===== src/rtl/bp_if_queue_pkg.sv =====
// Shared constants and types for the BP->IF decoupling queue.
package bp_if_queue_pkg;

  localparam int unsigned BPQ_ADDR_WIDTH = 32;
  localparam int unsigned BPQ_GHR_WIDTH  = 5;
  localparam int unsigned BPQ_DEPTH      = 4;
  localparam int unsigned BPQ_PTR_WIDTH  = 2;

  // Entry layout at the default widths; field order is the packing order.
  typedef struct packed {
    logic                      taken;
    logic [BPQ_GHR_WIDTH-1:0]  pht_index;
    logic [BPQ_ADDR_WIDTH-1:0] next_pc;
    logic [BPQ_ADDR_WIDTH-1:0] current_pc;
  } bpq_entry_t;

  function automatic bit is_pow2(input int unsigned v);
    return (v >= 2) && ((v & (v - 1)) == 0);
  endfunction

endpackage


===== src/rtl/bp_if_queue_if.sv =====
// Handshake bundle between branch prediction (master side) and the queue (slave side).
interface bp_if_queue_if
  import bp_if_queue_pkg::*;
#(
  parameter int unsigned ADDR_WIDTH = BPQ_ADDR_WIDTH,
  parameter int unsigned GHR_WIDTH  = BPQ_GHR_WIDTH,
  parameter int unsigned PTR_WIDTH  = BPQ_PTR_WIDTH
);

  logic                  flush;
  logic                  in_valid;
  logic                  in_ready;
  logic                  in_taken;
  logic [GHR_WIDTH-1:0]  in_pht_index;
  logic [ADDR_WIDTH-1:0] in_next_pc;
  logic [ADDR_WIDTH-1:0] in_current_pc;
  logic                  out_valid;
  logic                  out_ready;
  logic                  out_taken;
  logic [GHR_WIDTH-1:0]  out_pht_index;
  logic [ADDR_WIDTH-1:0] out_next_pc;
  logic [ADDR_WIDTH-1:0] out_current_pc;
  logic [PTR_WIDTH:0]    occupancy;

  modport master (
    output flush, in_valid, in_taken, in_pht_index, in_next_pc, in_current_pc, out_ready,
    input  in_ready, out_valid, out_taken, out_pht_index, out_next_pc, out_current_pc, occupancy
  );

  modport slave (
    input  flush, in_valid, in_taken, in_pht_index, in_next_pc, in_current_pc, out_ready,
    output in_ready, out_valid, out_taken, out_pht_index, out_next_pc, out_current_pc, occupancy
  );

endinterface


===== src/rtl/bp_if_queue_ring_ptr.sv =====
// Wrapping pointer for the queue ring; clear takes priority over increment.
module bp_if_queue_ring_ptr #(
  parameter int unsigned WIDTH = 2
) (
  input  logic             clk,
  input  logic             rst,
  input  logic             i_inc,
  input  logic             i_clr,
  output logic [WIDTH-1:0] o_ptr
);

  logic [WIDTH-1:0] r_ptr;

  always_ff @(posedge clk or negedge rst) begin
    if (!rst) begin
      r_ptr <= '0;
    end else if (i_clr) begin
      r_ptr <= '0;
    end else if (i_inc) begin
      r_ptr <= r_ptr + WIDTH'(1);
    end
  end

  assign o_ptr = r_ptr;

endmodule


===== src/rtl/bp_if_queue.sv =====
// DEPTH-entry FIFO decoupling branch prediction from instruction fetch.
// Status and head data are combinational views of registered state; no empty bypass.
module bp_if_queue
  import bp_if_queue_pkg::*;
#(
  parameter int unsigned ADDR_WIDTH = BPQ_ADDR_WIDTH,
  parameter int unsigned GHR_WIDTH  = BPQ_GHR_WIDTH,
  parameter int unsigned DEPTH      = BPQ_DEPTH,
  parameter int unsigned PTR_WIDTH  = BPQ_PTR_WIDTH
) (
  input logic          clk,
  input logic          rst,
  bp_if_queue_if.slave bus
);

  localparam int unsigned ENTRY_WIDTH = 1 + GHR_WIDTH + 2 * ADDR_WIDTH;
  localparam int unsigned CNT_WIDTH   = PTR_WIDTH + 1;

  if ((int'(PTR_WIDTH) != $clog2(DEPTH)) || !is_pow2(DEPTH)) begin : g_param_check
    $error("bp_if_queue: DEPTH must be a power of two >= 2 and PTR_WIDTH must equal $clog2(DEPTH)");
  end

  logic [ENTRY_WIDTH-1:0] r_mem [DEPTH];
  logic [CNT_WIDTH-1:0]   r_count;
  logic [PTR_WIDTH-1:0]   w_wr_ptr;
  logic [PTR_WIDTH-1:0]   w_rd_ptr;
  logic [ENTRY_WIDTH-1:0] w_head;
  logic                   w_full;
  logic                   w_empty;
  logic                   w_push;
  logic                   w_pop;

  assign w_full  = (r_count == CNT_WIDTH'(DEPTH));
  assign w_empty = (r_count == '0);

  // A full queue refuses a push even when the head is popped in the same cycle.
  assign w_push = bus.in_valid & ~w_full & ~bus.flush;
  assign w_pop  = ~w_empty & bus.out_ready & ~bus.flush;

  bp_if_queue_ring_ptr #(.WIDTH(PTR_WIDTH)) u_wr_ptr (
    .clk   (clk),
    .rst   (rst),
    .i_inc (w_push),
    .i_clr (bus.flush),
    .o_ptr (w_wr_ptr)
  );

  bp_if_queue_ring_ptr #(.WIDTH(PTR_WIDTH)) u_rd_ptr (
    .clk   (clk),
    .rst   (rst),
    .i_inc (w_pop),
    .i_clr (bus.flush),
    .o_ptr (w_rd_ptr)
  );

  always_ff @(posedge clk or negedge rst) begin
    if (!rst) begin
      r_count <= '0;
    end else if (bus.flush) begin
      r_count <= '0;
    end else if (w_push && !w_pop) begin
      r_count <= r_count + CNT_WIDTH'(1);
    end else if (w_pop && !w_push) begin
      r_count <= r_count - CNT_WIDTH'(1);
    end
  end

  // Storage survives a flush; only the pointers and count are cleared.
  always_ff @(posedge clk or negedge rst) begin
    if (!rst) begin
      for (int i = 0; i < int'(DEPTH); i++) begin
        r_mem[i] <= '0;
      end
    end else if (w_push) begin
      r_mem[w_wr_ptr] <= {bus.in_taken, bus.in_pht_index, bus.in_next_pc, bus.in_current_pc};
    end
  end

  assign w_head = r_mem[w_rd_ptr];

  assign bus.in_ready  = ~w_full;
  assign bus.out_valid = ~w_empty;
  assign bus.occupancy = r_count;
  assign {bus.out_taken, bus.out_pht_index, bus.out_next_pc, bus.out_current_pc} = w_head;

endmodule

===== src/flat_wrapper.sv =====
// flat-port wrapper written by rule: the top's interface ports become plain ports
module bp_if_queue_flat import bp_if_queue_pkg::*;
#(
  parameter int unsigned ADDR_WIDTH = BPQ_ADDR_WIDTH,
  parameter int unsigned GHR_WIDTH  = BPQ_GHR_WIDTH,
  parameter int unsigned DEPTH      = BPQ_DEPTH,
  parameter int unsigned PTR_WIDTH  = BPQ_PTR_WIDTH
)
  (clk, rst, bus_flush, bus_in_valid, bus_in_taken, bus_in_pht_index, bus_in_next_pc, bus_in_current_pc, bus_out_ready, bus_in_ready, bus_out_valid, bus_out_taken, bus_out_pht_index, bus_out_next_pc, bus_out_current_pc, bus_occupancy);
  bp_if_queue_if #(.ADDR_WIDTH(ADDR_WIDTH), .GHR_WIDTH(GHR_WIDTH), .PTR_WIDTH(PTR_WIDTH)) bus_i ();
  input logic clk;
  input logic rst;
  input wire logic [$bits(bus_i.flush)-1:0] bus_flush;
  input wire logic [$bits(bus_i.in_valid)-1:0] bus_in_valid;
  input wire logic [$bits(bus_i.in_taken)-1:0] bus_in_taken;
  input wire logic [$bits(bus_i.in_pht_index)-1:0] bus_in_pht_index;
  input wire logic [$bits(bus_i.in_next_pc)-1:0] bus_in_next_pc;
  input wire logic [$bits(bus_i.in_current_pc)-1:0] bus_in_current_pc;
  input wire logic [$bits(bus_i.out_ready)-1:0] bus_out_ready;
  output wire logic [$bits(bus_i.in_ready)-1:0] bus_in_ready;
  output wire logic [$bits(bus_i.out_valid)-1:0] bus_out_valid;
  output wire logic [$bits(bus_i.out_taken)-1:0] bus_out_taken;
  output wire logic [$bits(bus_i.out_pht_index)-1:0] bus_out_pht_index;
  output wire logic [$bits(bus_i.out_next_pc)-1:0] bus_out_next_pc;
  output wire logic [$bits(bus_i.out_current_pc)-1:0] bus_out_current_pc;
  output wire logic [$bits(bus_i.occupancy)-1:0] bus_occupancy;
  assign bus_i.flush = bus_flush;
  assign bus_i.in_valid = bus_in_valid;
  assign bus_i.in_taken = bus_in_taken;
  assign bus_i.in_pht_index = bus_in_pht_index;
  assign bus_i.in_next_pc = bus_in_next_pc;
  assign bus_i.in_current_pc = bus_in_current_pc;
  assign bus_i.out_ready = bus_out_ready;
  assign bus_in_ready = bus_i.in_ready;
  assign bus_out_valid = bus_i.out_valid;
  assign bus_out_taken = bus_i.out_taken;
  assign bus_out_pht_index = bus_i.out_pht_index;
  assign bus_out_next_pc = bus_i.out_next_pc;
  assign bus_out_current_pc = bus_i.out_current_pc;
  assign bus_occupancy = bus_i.occupancy;
  bp_if_queue #(.ADDR_WIDTH(ADDR_WIDTH), .GHR_WIDTH(GHR_WIDTH), .DEPTH(DEPTH), .PTR_WIDTH(PTR_WIDTH)) u_core (.clk(clk), .rst(rst), .bus(bus_i));
endmodule

===== config.mk =====
export PLATFORM = ihp-sg13g2
export DESIGN_NAME = bp_if_queue_flat
export DESIGN_NICKNAME = d
export VERILOG_FILES = /design/src/rtl/bp_if_queue_pkg.sv /design/src/rtl/bp_if_queue_if.sv /design/src/rtl/bp_if_queue_ring_ptr.sv /design/src/rtl/bp_if_queue.sv /design/src/flat_wrapper.sv
export SDC_FILE = /design/constraint.sdc
export NUM_CORES = 1
export LEC_CHECK = 0
export BUFFER_PORTS_ARGS = -buffer_cell sg13g2_buf_4
export CELL_PAD_IN_SITES_DETAIL_PLACEMENT = 1
export CELL_PAD_IN_SITES_GLOBAL_PLACEMENT = 1
export CORE_MARGIN = 20
export CORE_UTILIZATION = 45
export CTS_CLUSTER_DIAMETER = 100
export CTS_CLUSTER_SIZE = 8
export DETAILED_ROUTE_END_ITERATION = 7
export PLACE_DENSITY_LB_ADDON = 0.12
export SYNTH_ARGS = -nofsm -noshare
export SYNTH_HDL_FRONTEND = slang
export SYNTH_SLANG_ARGS = --single-unit

===== constraint.sdc =====
create_clock -name clk -period 1 [get_ports clk]
set_input_delay 0.1 -clock clk [delete_from_list [all_inputs] [get_ports clk]]
set_output_delay 0.1 -clock clk [all_outputs]
set_load 0.005 [all_outputs]

======== Word-level counts from Yosys, hierarchy flattened ========
Index checks and enable logic that the tools add are counted.
word-level totals
  memories ................................ 0
  bits in registers ....................... 287
  logic and storage cells ................. 46
  ROM bits ................................ 0
  input bits .............................. 75
  memory bits (writable) .................. 0
  bits in latches ......................... 0
  output and inout bits ................... 75
cells by class
  divide/modulo/power cells ............... 0
  reduce and logical (&&, ||, !) cells .... 9
  $lt $le $gt $ge ......................... 3
  add/sub/neg operators ................... 4
  eq/ne operators ......................... 1
  shifts and indexed selects .............. 0
  muxes and demuxes ....................... 13
  multipliers ............................. 0
  bitwise operators ....................... 9
operator list
  kind                   count
  $bwmux W280            1
  $mux W70               3
  $bmux W70 S2           1
  $demux W70 S2          1
  $mux W3                3
  $mux W2                4
  $ge A3 B3 Y1 const B   2
  $not A2 Y3             2
  $add A2 B1 Y2 const B  2
  $and A1 B1 Y1          4
  $reduce_bool A2 Y1     2
  $add A3 B1 Y3 const B  1
  $eq A3 B3 Y1 const B   1
  $logic_and A1 B1 Y1    3
  $logic_not A3 Y1       1
  $lt A3 B1 Y1 const B   1
  $not A1 Y1             3
  $reduce_bool A3 Y1     1
  $sub A3 B1 Y3 const B  1
  $logic_not A1 Y1       2

======== Depth between registers and ports, before layout ========
Gate-level depths: netlist of the first run.
  depth after elaboration ................. 9
  depth in mapped cells ................... 8
  depth with buffers taken out ............ 5

======== Modules after synthesis ========
A second synthesis of the first run with hierarchy kept.
second synthesis, totals
  cell total of the unflattened synthesis .. 734
  area total of the unflattened synthesis .. 23567.2 um^2
modules (own cells, without submodules)
  module                instances  area each (um^2)  cells each  sequential area each (um^2)
  bp_if_queue           1          23237.0           718         13863.8
  bp_if_queue_ring_ptr  2          165.1             8           98.0

======== Worst setup path after synthesis of the first run ========
OpenSTA, ideal clock, no wires.
  path type ............................... reg2reg
  from .................................... register u_core.r_count[0] (netlist: u_core.bus.occupancy[0])
  to ...................................... register u_core.r_mem[0] (netlist name)
  slack ................................... -112 ps
  buffers on the path ..................... 3
  library setup time ...................... 118 ps
  required time ........................... 882 ps
  stages on the path, launching flop included .. 9
  clock period less this slack ............ 1112 ps
  arrival ................................. 994 ps
  path through ............................ dfrbpq_1 -> buf_16 -> nor2_2 -> and2_2 -> inv_4 -> nand4_1 -> buf_8 -> buf_16 -> mux2_1
on the way
  word-level cells in the longest chain between the ends .. 4
ends and longest elaborated chain
  item                           RTL line            text
  start, declared                bp_if_queue.sv:24   logic [CNT_WIDTH-1:0] r_count;
  start signal, assigned         bp_if_queue.sv:62   r_count <= r_count + CNT_WIDTH'(1);
  start signal, assigned         bp_if_queue.sv:64   r_count <= r_count - CNT_WIDTH'(1);
  $eq A3 B3 Y1                   bp_if_queue.sv:33   assign w_full = (r_count == CNT_WIDTH'(DEPTH));
  $not A1 Y1                     n/a
  via bus_in_ready               flat_wrapper.sv:20  output wire logic [$bits(bus_i.in_ready)-1:0] bus_in_ready;
  $and A1 B1 Y1 (2 in a row)     bp_if_queue.sv:37   assign w_push = bus.in_valid & ~w_full & ~bus.flush;
  end signal, assigned by index  bp_if_queue.sv:75   r_mem[w_wr_ptr] <= {bus.in_taken, bus.in_pht_index, bus.in_next_pc, bus.in_current_pc};
  end, declared                  bp_if_queue.sv:23   logic [ENTRY_WIDTH-1:0] r_mem [DEPTH];
The timed path passes the listed nets, and every way through them passes these cells.
A chain may end at the register's enable or synchronous reset.

======== Worst setup path in the final report of the first run ========
  from .................................... register u_core.u_rd_ptr.r_ptr[0] (netlist: u_core.u_rd_ptr.o_ptr[0])
  to ...................................... output port bus_out_next_pc[4]
on the way
  word-level cells in the longest chain between the ends .. 4
ends and longest elaborated chain
  item                                         RTL line                    text
  start, declared                              bp_if_queue_ring_ptr.sv:12  logic [WIDTH-1:0] r_ptr;
  start signal, assigned                       bp_if_queue_ring_ptr.sv:20  r_ptr <= r_ptr + WIDTH'(1);
  $not A2 Y3 (implied by the code)             bp_if_queue.sv:79           assign w_head = r_mem[w_rd_ptr];
  $bmux W70 S2                                 bp_if_queue.sv:79
  $mux W70 (implied by the code) (2 in a row)  bp_if_queue.sv:79
  end, declared                                flat_wrapper.sv:24          output wire logic [$bits(bus_i.out_next_pc)-1:0] bus_out_next_pc;
No other way between the ends. The select of a mux whose other input is x is not followed.

==> results.json, run 1 <==
{
  "firstDrtPassIters": 4,
  "synth_comb_area_leader": "multiplexers",
  "initial_core_util_pct": 46.3,
  "fillers": 2449,
  "ir_drop_mv": 17.1,
  "synthDistinctLibCells": 30,
  "drive_gt1_share_pct": 29.5,
  "grt_pass1_wl_mm": 70.1,
  "cts_buffer_depth": 3,
  "yosysWarnings": 1,
  "crit_arrival_ns": 1.12,
  "dieArea_mm2": 0.0722,
  "synth-simple-area-share_pct": 1.16,
  "synth.top_cell.area_share_pct": 59.8,
  "syn_inst": 733,
  "synthMuxAreaShare_pct": 32.9,
  "wl_mm": 46.4,
  "grt_usage_pct": 8.33,
  "cts_buffers": 45,
  "multiInputGateArea_mm2": 0.00818,
  "cts_num_sinks": 287,
  "finalNonFillerCells": 1131,
  "ys_ff_latch": 287,
  "crit_start": "u_core.u_rd_ptr.o_ptr[0]",
  "final_cell_mix": "284 x dfrbpq_1, 280 x mux2_1, 161 x buf_4, 104 x buf_16, 72 x dlygate4sd3_1",
  "tritoncts": "built",
  "insertion_delay_ns": 0.30,
  "maxSlewHeadroom_pct": 90.9,
  "n_antenna_cell": 0,
  "netlist.top_cell.by_area": "dfrbpq_1",
  "tightestPinTransition_ns": 0.227,
  "rsz0062_at_grt": "yes",
  "cp-endpoint": "bus_out_next_pc[4]",
  "status": "finished, violations left",
  "antenna_found_initial": 0,
  "ys_top_cells_by_area": "dfrbpq_1 60%, mux2_1 22%, mux4_1 11%",
  "clockRootBuffer": "buf_8",
  "area_delta_synth_final_pct": 35.6,
  "syn_nets": 808,
  "antenna_left": 0,
  "grt_max_degree": 9,
  "reg2reg_slack_ns": -0.18,
  "crit_type": "reg2out",
  "dp_cells": 988,
  "crit_path_end_kind": "output pin",
  "io_buffer_count": 149,
  "final_cell_area_mm2": 0.0319,
  "tap_cells": 0,
  "grt_overflow_total": 0,
  "avgViaCountPerCell": 6.71,
  "drc": 0,
  "final.setup.worst_slack_ns": -0.219,
  "grt_pass1_vias": 8836,
  "worstPathRequired_ns": 0.90,
  "reg2reg_to": "u_core.r_mem[31]",
  "cp_max_fo": 8,
  "maxClockFrequency_mhz": 820,
  "wire_per_inst_um": 41.0,
  "drv_fanout": 0,
  "final-seq-area_mm2": 0.0141,
  "p_leak_nw": 1460,
  "top_level_ports": 150,
  "drv_cap": 0,
  "finalSetupTns_ns": -45.39,
  "failed_checks": "setup timing",
  "final-setup-viol-count": 352,
  "post_dp_cell_area_mm2": 0.0264,
  "period_needed_ns": 1.22,
  "final_nets": 1203,
  "power.total_mw": 36.2,
  "core_area_mm2": 0.0508,
  "synth_xor_area_share_pct": 0.247,
  "finalCritPeriodShare_pct": 122,
  "die_w_um": 269,
  "die_y_um": 269,
  "hold_path.class": "in2reg",
  "reg2reg_from": "u_core.bus.occupancy[1]",
  "hold-worst-slack_ns": 0.124,
  "place_hpwl_mm": 33.4,
  "drt_iter0_markers": 219,
  "reg2reg_depth": 9,
  "final_common_cell": "dfrbpq_1",
  "finalMaxSlewViolations": 0,
  "cp-start-kind": "register",
  "fin_worst_skew_ns": 0.00660,
  "gp_congestion": 0.524,
  "path_clk_slew_ns": 0.03,
  "rows": 59,
  "yosysSeqAreaShare_pct": 59.8,
  "cts_max_level": 3,
  "syn_area_per_cell_um2": 32.1,
  "route.vias.total": 7590,
  "synth_compound_area_share_pct": 0.347,
  "p_per_area_mw_per_mm2": 1130,
  "synth_area_mm2": 0.0235,
  "hold_viol": 0
}
area by class of cell:
cell class | instances | area share, %
flip-flops and latches | 287 | 44.1
multi-input cells | 390 | 25.6
repair buffers | 401 | 23.8
inverters | 3 | 0.0682
clock buffers | 49 | 6.35
clock inverters | 1 | 0.0171
layer usage:
| metal | wire length (µm) | global-route usage, % |
|---|---|---|
| Metal4 | 350 | 0 |
| Metal2 | 26400 | 21.3 |
| Metal5 | 0 | 0 |
| Metal3 | 19600 | 12.9 |
registers in the layout, indices dropped and copies added, names as in the netlist:
signal                 flops
u_core.bus.occupancy       3
u_core.u_wr_ptr.o_ptr      2
u_core.r_mem             280
u_core.u_rd_ptr.o_ptr      2
how the worst min path moves through the flow:
stage | start | end | cells past startpoint
after global placement | bus_flush | u_core.u_wr_ptr.o_ptr[0] | 2
after detailed placement | bus_flush | u_core.u_wr_ptr.o_ptr[0] | 2
after CTS | bus_flush | u_core.bus.occupancy[1] | 3
after floorplan | rst | u_core.bus.occupancy[1] | 0
final | bus_flush | u_core.u_rd_ptr.o_ptr[0] | 3
after global routing | bus_flush | u_core.bus.occupancy[1] | 3
Yosys cell counts:
master / n
dfrbpq_1: 287
mux2_1: 280
mux4_1: 70
buf_8: 18
buf_16: 15
buf_1: 11
buf_2: 7
nor2_1: 7
a21oi_1: 4
nor2b_1: 4
nand2b_1: 3
xor2_1: 3
and2_1: 2
buf_4: 2
inv_1: 2
nand2_1: 2
nand4_1: 2
o21ai_1: 2
a21o_1: 1
a221oi_1: 1
and2_2: 1
and4_1: 1
inv_4: 1
nand3_1: 1
nand3b_1: 1
nor2_2: 1
nor4_1: 1
nor4_2: 1
or3_2: 1
xnor2_1: 1
worst max-delay path, stage by stage (launching register included):
cell and delay, ns:
dfrbpq_2 0.22, buf_8 0.12, buf_8 0.12, mux4_1 0.26
buf_4 0.09
cell families after synthesis:
kind of cell,count (synthesis)
and+or+nand+nor,28
buffers and inverters,56
AOI/OAI and AO/OA,8
muxes,350
xor gates and xnor gates,4
DFF,287
where the power goes:
part           switching [mW]  internal, mW
clock                    3.37          6.45
sequential               1.13          19.6
combinational            1.68          3.91
total                    6.18          30.0
repair_timing:
action,CTS,global route
endpoints found under the hold margin,264,0
pin swaps,6,7
gates resized for setup,139,33
hold buffers,72,0
endpoints found under the setup margin,341,358
setup buffers,26,9
metrics by stage:
| stage | util, % | setup WS (ns) |
|---|---|---|
| 3_3_place_gp | 52.0 | -0.0953 |
| 3_5_place_dp | 52.0 | -0.109 |
| 5_1_grt | 62.7 | -0.287 |
| 2_1_floorplan | - | -0.0503 |
| 6_report | 62.7 | -0.219 |
| 4_1_cts | 62.2 | -0.255 |
Power figures use the tool's default switching activity.
==> inputs of run 2 (changes only) <==
--- a/config.mk
+++ b/config.mk
@@ -5,11 +5,12 @@
 export SDC_FILE = /design/constraint.sdc
 export NUM_CORES = 1
 export LEC_CHECK = 0
+export ABC_AREA = 1
 export BUFFER_PORTS_ARGS = -buffer_cell sg13g2_buf_4
 export CELL_PAD_IN_SITES_DETAIL_PLACEMENT = 1
 export CELL_PAD_IN_SITES_GLOBAL_PLACEMENT = 1
 export CORE_MARGIN = 20
-export CORE_UTILIZATION = 45
+export CORE_UTILIZATION = 43
 export CTS_CLUSTER_DIAMETER = 100
 export CTS_CLUSTER_SIZE = 8
 export DETAILED_ROUTE_END_ITERATION = 7
==> results.json, run 2 <==
{
  "status": "finished, violations left",
  "failed_checks": "setup timing",
  "top_level_ports": 150,
  "tap_cells": 0,
  "yosys_most_used_dff": "dfrbpq_1",
  "synth_area_mm2": 0.0244,
  "io_buffer_count": 149,
  "route.vias.total": 12000,
  "tightestPinTransition_ns": 0.269,
  "hold_viol": 0,
  "p_leak_nw": 1400,
  "drt_iter0_markers": 559,
  "syn_area_per_cell_um2": 17.1,
  "die_y_um": 278,
  "synthDistinctLibCells": 21,
  "hold_path.class": "in2reg",
  "finalCritPeriodShare_pct": 137,
  "synth.most_common_cell": "nand2_1",
  "finalCoreUtilization_pct": 66.7,
  "synth.top_cell.area_share_pct": 57.7,
  "grt_overflow_total": 0,
  "clockRootBuffer": "buf_8",
  "final-setup-viol-count": 355,
  "final.setup.worst_slack_ns": -0.366,
  "hp-start": "bus_in_current_pc[9]",
  "avgViaCountPerCell": 6.45,
  "reg2reg_from": "u_core.bus.occupancy[0]",
  "cts_buffers": 45,
  "rows": 62,
  "ys_top_cells_by_area": "dfrbpq_1 58%, nand2_1 13%, o21ai_1 11%",
  "cts_num_sinks": 287,
  "fillers": 3065,
  "cp_max_fo": 8,
  "regMostFlops": "u_core.r_mem",
  "firstDrtPassIters": 4,
  "drive_gt1_share_pct": 39.5,
  "largest_reg_flops": 280,
  "finalNonFillerCells": 1862,
  "ys_top_cells_by_count": "420 x nand2_1, 287 x dfrbpq_1, 282 x o21ai_1",
  "maxClockFrequency_mhz": 732,
  "cp-start-kind": "register",
  "crit_path_end_kind": "register",
  "final_cell_mix": "306 x nand2_1, 282 x o21ai_1, 282 x dfrbpq_1, 177 x buf_16, 156 x buf_4",
  "p_per_area_mw_per_mm2": 1300,
  "initial_core_util_pct": 43.7,
  "dieArea_mm2": 0.0773,
  "cts_max_level": 3,
  "antenna_left": 0,
  "grt_pass1_vias": 12600,
  "insertion_delay_ns": 0.31,
  "area_delta_synth_final_pct": 52.6,
  "crit_start": "u_core.bus.occupancy[0]",
  "final_nets": 1934,
  "slowest_delay_ns": 0.19,
  "n_antenna_cell": 0,
  "path_clk_slew_ns": 0.03,
  "antenna_found_initial": 0,
  "period_needed_ns": 1.37,
  "path_cells": "nor2_2, nand2_2, nand3_1, buf_2, nor2_2, nand2_2, buf_8, buf_16, buf_16, o21ai_1",
  "grt_max_degree": 9,
  "drc": 0,
  "ys_ff_latch": 287,
  "wire_per_inst_um": 35.0,
  "pre_cts_ws_ns": -0.276,
  "grt_usage_pct": 10.1,
  "gp_congestion": 0.501,
  "ir_drop_mv": 25.9,
  "netlist.top_cell.by_area": "dfrbpq_1",
  "hold-worst-slack_ns": 0.0164,
  "fin_worst_skew_ns": 0.0111,
  "core_area_mm2": 0.0557,
  "maxSlewHeadroom_pct": 89.3,
  "worstPathRequired_ns": 1.16,
  "place_hpwl_mm": 41.4,
  "grt_pass1_wl_mm": 92.7,
  "dp_cells": 1759,
  "yosysSeqAreaShare_pct": 57.7,
  "drv_fanout": 0,
  "final_common_cell": "nand2_1",
  "slowest_stage": "dfrbpq_2",
  "tritoncts": "built",
  "wl_mm": 65.2,
  "reg2reg_slack_ns": -0.37,
  "crit_type": "reg2reg",
  "finalMaxSlewViolations": 0,
  "rsz0062_at_grt": "yes",
  "cts_buffer_depth": 3,
  "drv_cap": 0,
  "yosysWarnings": 1,
  "die_w_um": 278,
  "syn_inst": 1427,
  "crit_arrival_ns": 1.53,
  "syn_nets": 1502
}
run 2: cell count changes in the layout (fill, tap and decap cells not counted), sizes merged, moves of 71 or more:
cell         previous run  this run
dlygate4sd3            72         1
mux2                  280         0
inv                     4        81
nand2                   2       434
buf                   378       544
o21ai                   2       282
a21oi                   4       143
run 2: per-layer routing:
metal   track usage, %  wire (µm)  up-vias
Metal5               0          0        -
Metal4          0.0224       1590        0
Metal2            26.6      37500     5875
Metal1               -          -     5919
Metal3            15.1      26100      217
run 2: layout make-up:
| class | instances | area, µm² | area share [%] |
|---|---|---|---|
| clock buffer | 49 | 2030 | 5.45 |
| clock inverter | 1 | 5.44 | 0.0146 |
| inverter | 80 | 448 | 1.21 |
| multi-input combinational | 949 | 9050 | 24.4 |
| sequential | 287 | 14100 | 37.9 |
| timing repair buffer | 496 | 11600 | 31.1 |
run 2: path summary, 6_finish.rpt:
kind | end | cells past startpoint
setup / recovery | u_core.r_mem[223] | 10
hold / removal | u_core.r_mem[149] | 3
setup reg to reg | u_core.r_mem[223] | 10
hold reg to reg | u_core.r_mem[260] | 2
max in group asynchronous | u_core.r_mem[131] | 5
min in group asynchronous | u_core.r_mem[70] | 2
run 2: kinds of logic after synthesis:
| logic type | share of synthesized area (%) |
|---|---|
| AO/OA/AOI/OAI | 19.0 |
| AND/OR/NAND/NOR | 13.8 |
| flip-flops | 57.7 |
| buffers and inverters | 9.40 |
| XOR/XNOR | 0.0596 |
run 2: power by group:
group	switching, mW	internal (mW)
clock	3.54	6.45
sequential	2.27	22.2
combinational	6.19	7.78
run 2: per-stage QoR:
step	setup TNS, ns	instance area (µm²)	total power [mW]
global placement	-23.02	28800	34.1
global route	-115.90	37200	50.3
floorplan	-10.16	24800	28.5
CTS	-56.40	35400	46.6
detailed placement	-31.68	28800	34.5
finish	-88.50	37200	48.4
run 2: timing repair:
item / CTS / global route
setup buffers: 41 / 20
hold buffers: 1 / 0
pin swaps: 66 / 79
hold endpoints to repair: 1 / 0
gates resized for setup: 406 / 227
setup endpoints to repair: 355 / 358
gates cloned: 0 / 0
run 2: critical path: cells and delay by family, from the launching register on:
kind                   cells  cell delay (ns)
AOI/OAI and AO/OA          1             0.13
and+or+nand+nor            5             0.45
DFF                        1             0.19
buffers and inverters      4             0.44
==> inputs of run 3 (changes only) <==
--- a/config.mk
+++ b/config.mk
@@ -15,6 +15,8 @@
 export CTS_CLUSTER_SIZE = 8
 export DETAILED_ROUTE_END_ITERATION = 7
 export PLACE_DENSITY_LB_ADDON = 0.12
+export SKIP_CTS_REPAIR_TIMING = 1
 export SYNTH_ARGS = -nofsm -noshare
 export SYNTH_HDL_FRONTEND = slang
 export SYNTH_SLANG_ARGS = --single-unit
+export TNS_END_PERCENT = 10
==> results.json, run 3 (synthesized netlist as in run 2, its figures left out) <==
{
  "area_delta_synth_final_pct": 29.7,
  "top_level_ports": 150,
  "power.total_mw": 44.8,
  "die_w_um": 278,
  "route.vias.total": 11000,
  "cts_buffer_depth": 3,
  "finalCoreUtilization_pct": 56.7,
  "n_antenna_cell": 0,
  "p_leak_nw": 1610,
  "drt_iter0_markers": 351,
  "path_cells": "buf_8, buf_8, buf_8, a21oi_1, a22oi_1, buf_4",
  "cp_common_cell": "buf_8",
  "dieArea_mm2": 0.0773,
  "ir_drop_mv": 26.5,
  "hold_path.class": "in2reg",
  "drv_cap": 0,
  "drive_gt1_share_pct": 26.8,
  "crit_type": "reg2out",
  "clockRootBuffer": "buf_8",
  "largest_reg_flops": 280,
  "rows": 62,
  "final_nets": 1873,
  "grt_overflow_total": 0,
  "antenna_found_initial": 0,
  "final-setup-viol-count": 353,
  "cp-start-kind": "register",
  "grt_pass1_wl_mm": 81.8,
  "critPathTopFamily": "buffers and inverters",
  "maxClockFrequency_mhz": 808,
  "place_hpwl_mm": 40.5,
  "slowest_stage": "dfrbpq_2",
  "maxSlewHeadroom_pct": 90.9,
  "crit_buf_inv": 4,
  "cts_max_level": 3,
  "antenna_left": 0,
  "p_per_area_mw_per_mm2": 1420,
  "finalCritPeriodShare_pct": 124,
  "path_clk_slew_ns": 0.03,
  "avgViaCountPerCell": 6.10,
  "tightestPinTransition_ns": 0.227,
  "die_y_um": 278,
  "cp_max_fo": 8,
  "cts_num_sinks": 287,
  "tap_cells": 0,
  "final.setup.worst_slack_ns": -0.238,
  "slowest_delay_ns": 0.22,
  "drv_fanout": 0,
  "crit_arrival_ns": 1.14,
  "grt_usage_pct": 8.80,
  "core_area_mm2": 0.0557,
  "cts_buffers": 45,
  "tritoncts": "built",
  "gp_congestion": 0.503,
  "wl_mm": 53.2,
  "regMostFlops": "u_core.r_mem",
  "rsz0062_at_grt": "yes",
  "pre_cts_ws_ns": -0.222,
  "firstDrtPassIters": 7,
  "final_cell_mix": "391 x nand2_1, 283 x dfrbpq_1, 282 x o21ai_1, 205 x buf_4, 135 x a21oi_1",
  "wire_per_inst_um": 29.5,
  "fin_worst_skew_ns": 0.00584,
  "drc": 0,
  "grt_pass1_vias": 11900,
  "crit_path_end_kind": "output pin",
  "worstPathRequired_ns": 0.90,
  "grt_max_degree": 9,
  "failed_checks": "setup timing",
  "status": "finished, violations left",
  "period_needed_ns": 1.24,
  "finalMaxSlewViolations": 0,
  "hold_viol": 0,
  "io_buffer_count": 149,
  "final_common_cell": "nand2_1",
  "initial_core_util_pct": 43.7,
  "insertion_delay_ns": 0.30
}
-- run 3: cell type report --
type                            instances  area, µm²
Fill cell                            3508      24100
Clock inverter                          1       5.44
Clock buffer                           49       2030
Multi-Input combinational cell        949       8160
Timing Repair Buffer                  435       6880
Inverter                               80        445
Sequential cell                       287      14100
-- run 3: tightest hold or removal path: stages --
cell	delay (ns)
buf_4	0.06
inv_1	0.07
o21ai_1	0.07
-- run 3: where the power goes --
group | internal, mW | total (mW) | switching, mW
clock | 6.45 | 9.81 | 3.35
sequential | 22.2 | 23.9 | 1.74
combinational | 5.96 | 11.1 | 5.12
total | 34.6 | 44.8 | 10.2
-- run 3: final timing paths --
check,startpoint,end,slack (ns),depth (start not counted)
setup reg to reg,u_core.bus.occupancy[0],u_core.r_mem[64],-0.19,9
max in group asynchronous,rst,u_core.r_mem[210],0.54,4
hold reg to reg,u_core.r_mem[246],u_core.r_mem[246],0.28,2
min in group asynchronous,rst,u_core.u_rd_ptr.o_ptr[0],0.12,2
setup / recovery,u_core.u_rd_ptr.o_ptr[0],bus_out_current_pc[17],-0.24,6
hold / removal,bus_in_next_pc[14],u_core.r_mem[186],0.04,3
-- run 3: through the flow --
| stage | TNS, ns | instance area (µm²) | hold WS (ns) | cells |
|---|---|---|---|---|
| 2_1_floorplan | -8.13 | 24400 | 0.159 | 1427 |
| 3_3_place_gp | -26.69 | 28500 | 0.276 | 1742 |
| 3_5_place_dp | -36.75 | 28500 | 0.280 | 1742 |
| 4_1_cts | -62.11 | 30500 | 0.000239 | 1792 |
| 5_1_grt | -71.05 | 31600 | 0.00939 | 1801 |
| 6_report | -47.50 | 31600 | 0.0353 | 1801 |
-- run 3: layer usage --
| metal | wire (µm) | global-route usage, % | up-vias |
|---|---|---|---|
| Metal4 | 533 | 0 | 5 |
| Metal3 | 23400 | 14.2 | 107 |
| Metal5 | 13 | 0 | - |
| Metal2 | 29200 | 21.8 | 5116 |
| Metal1 | - | - | 5761 |
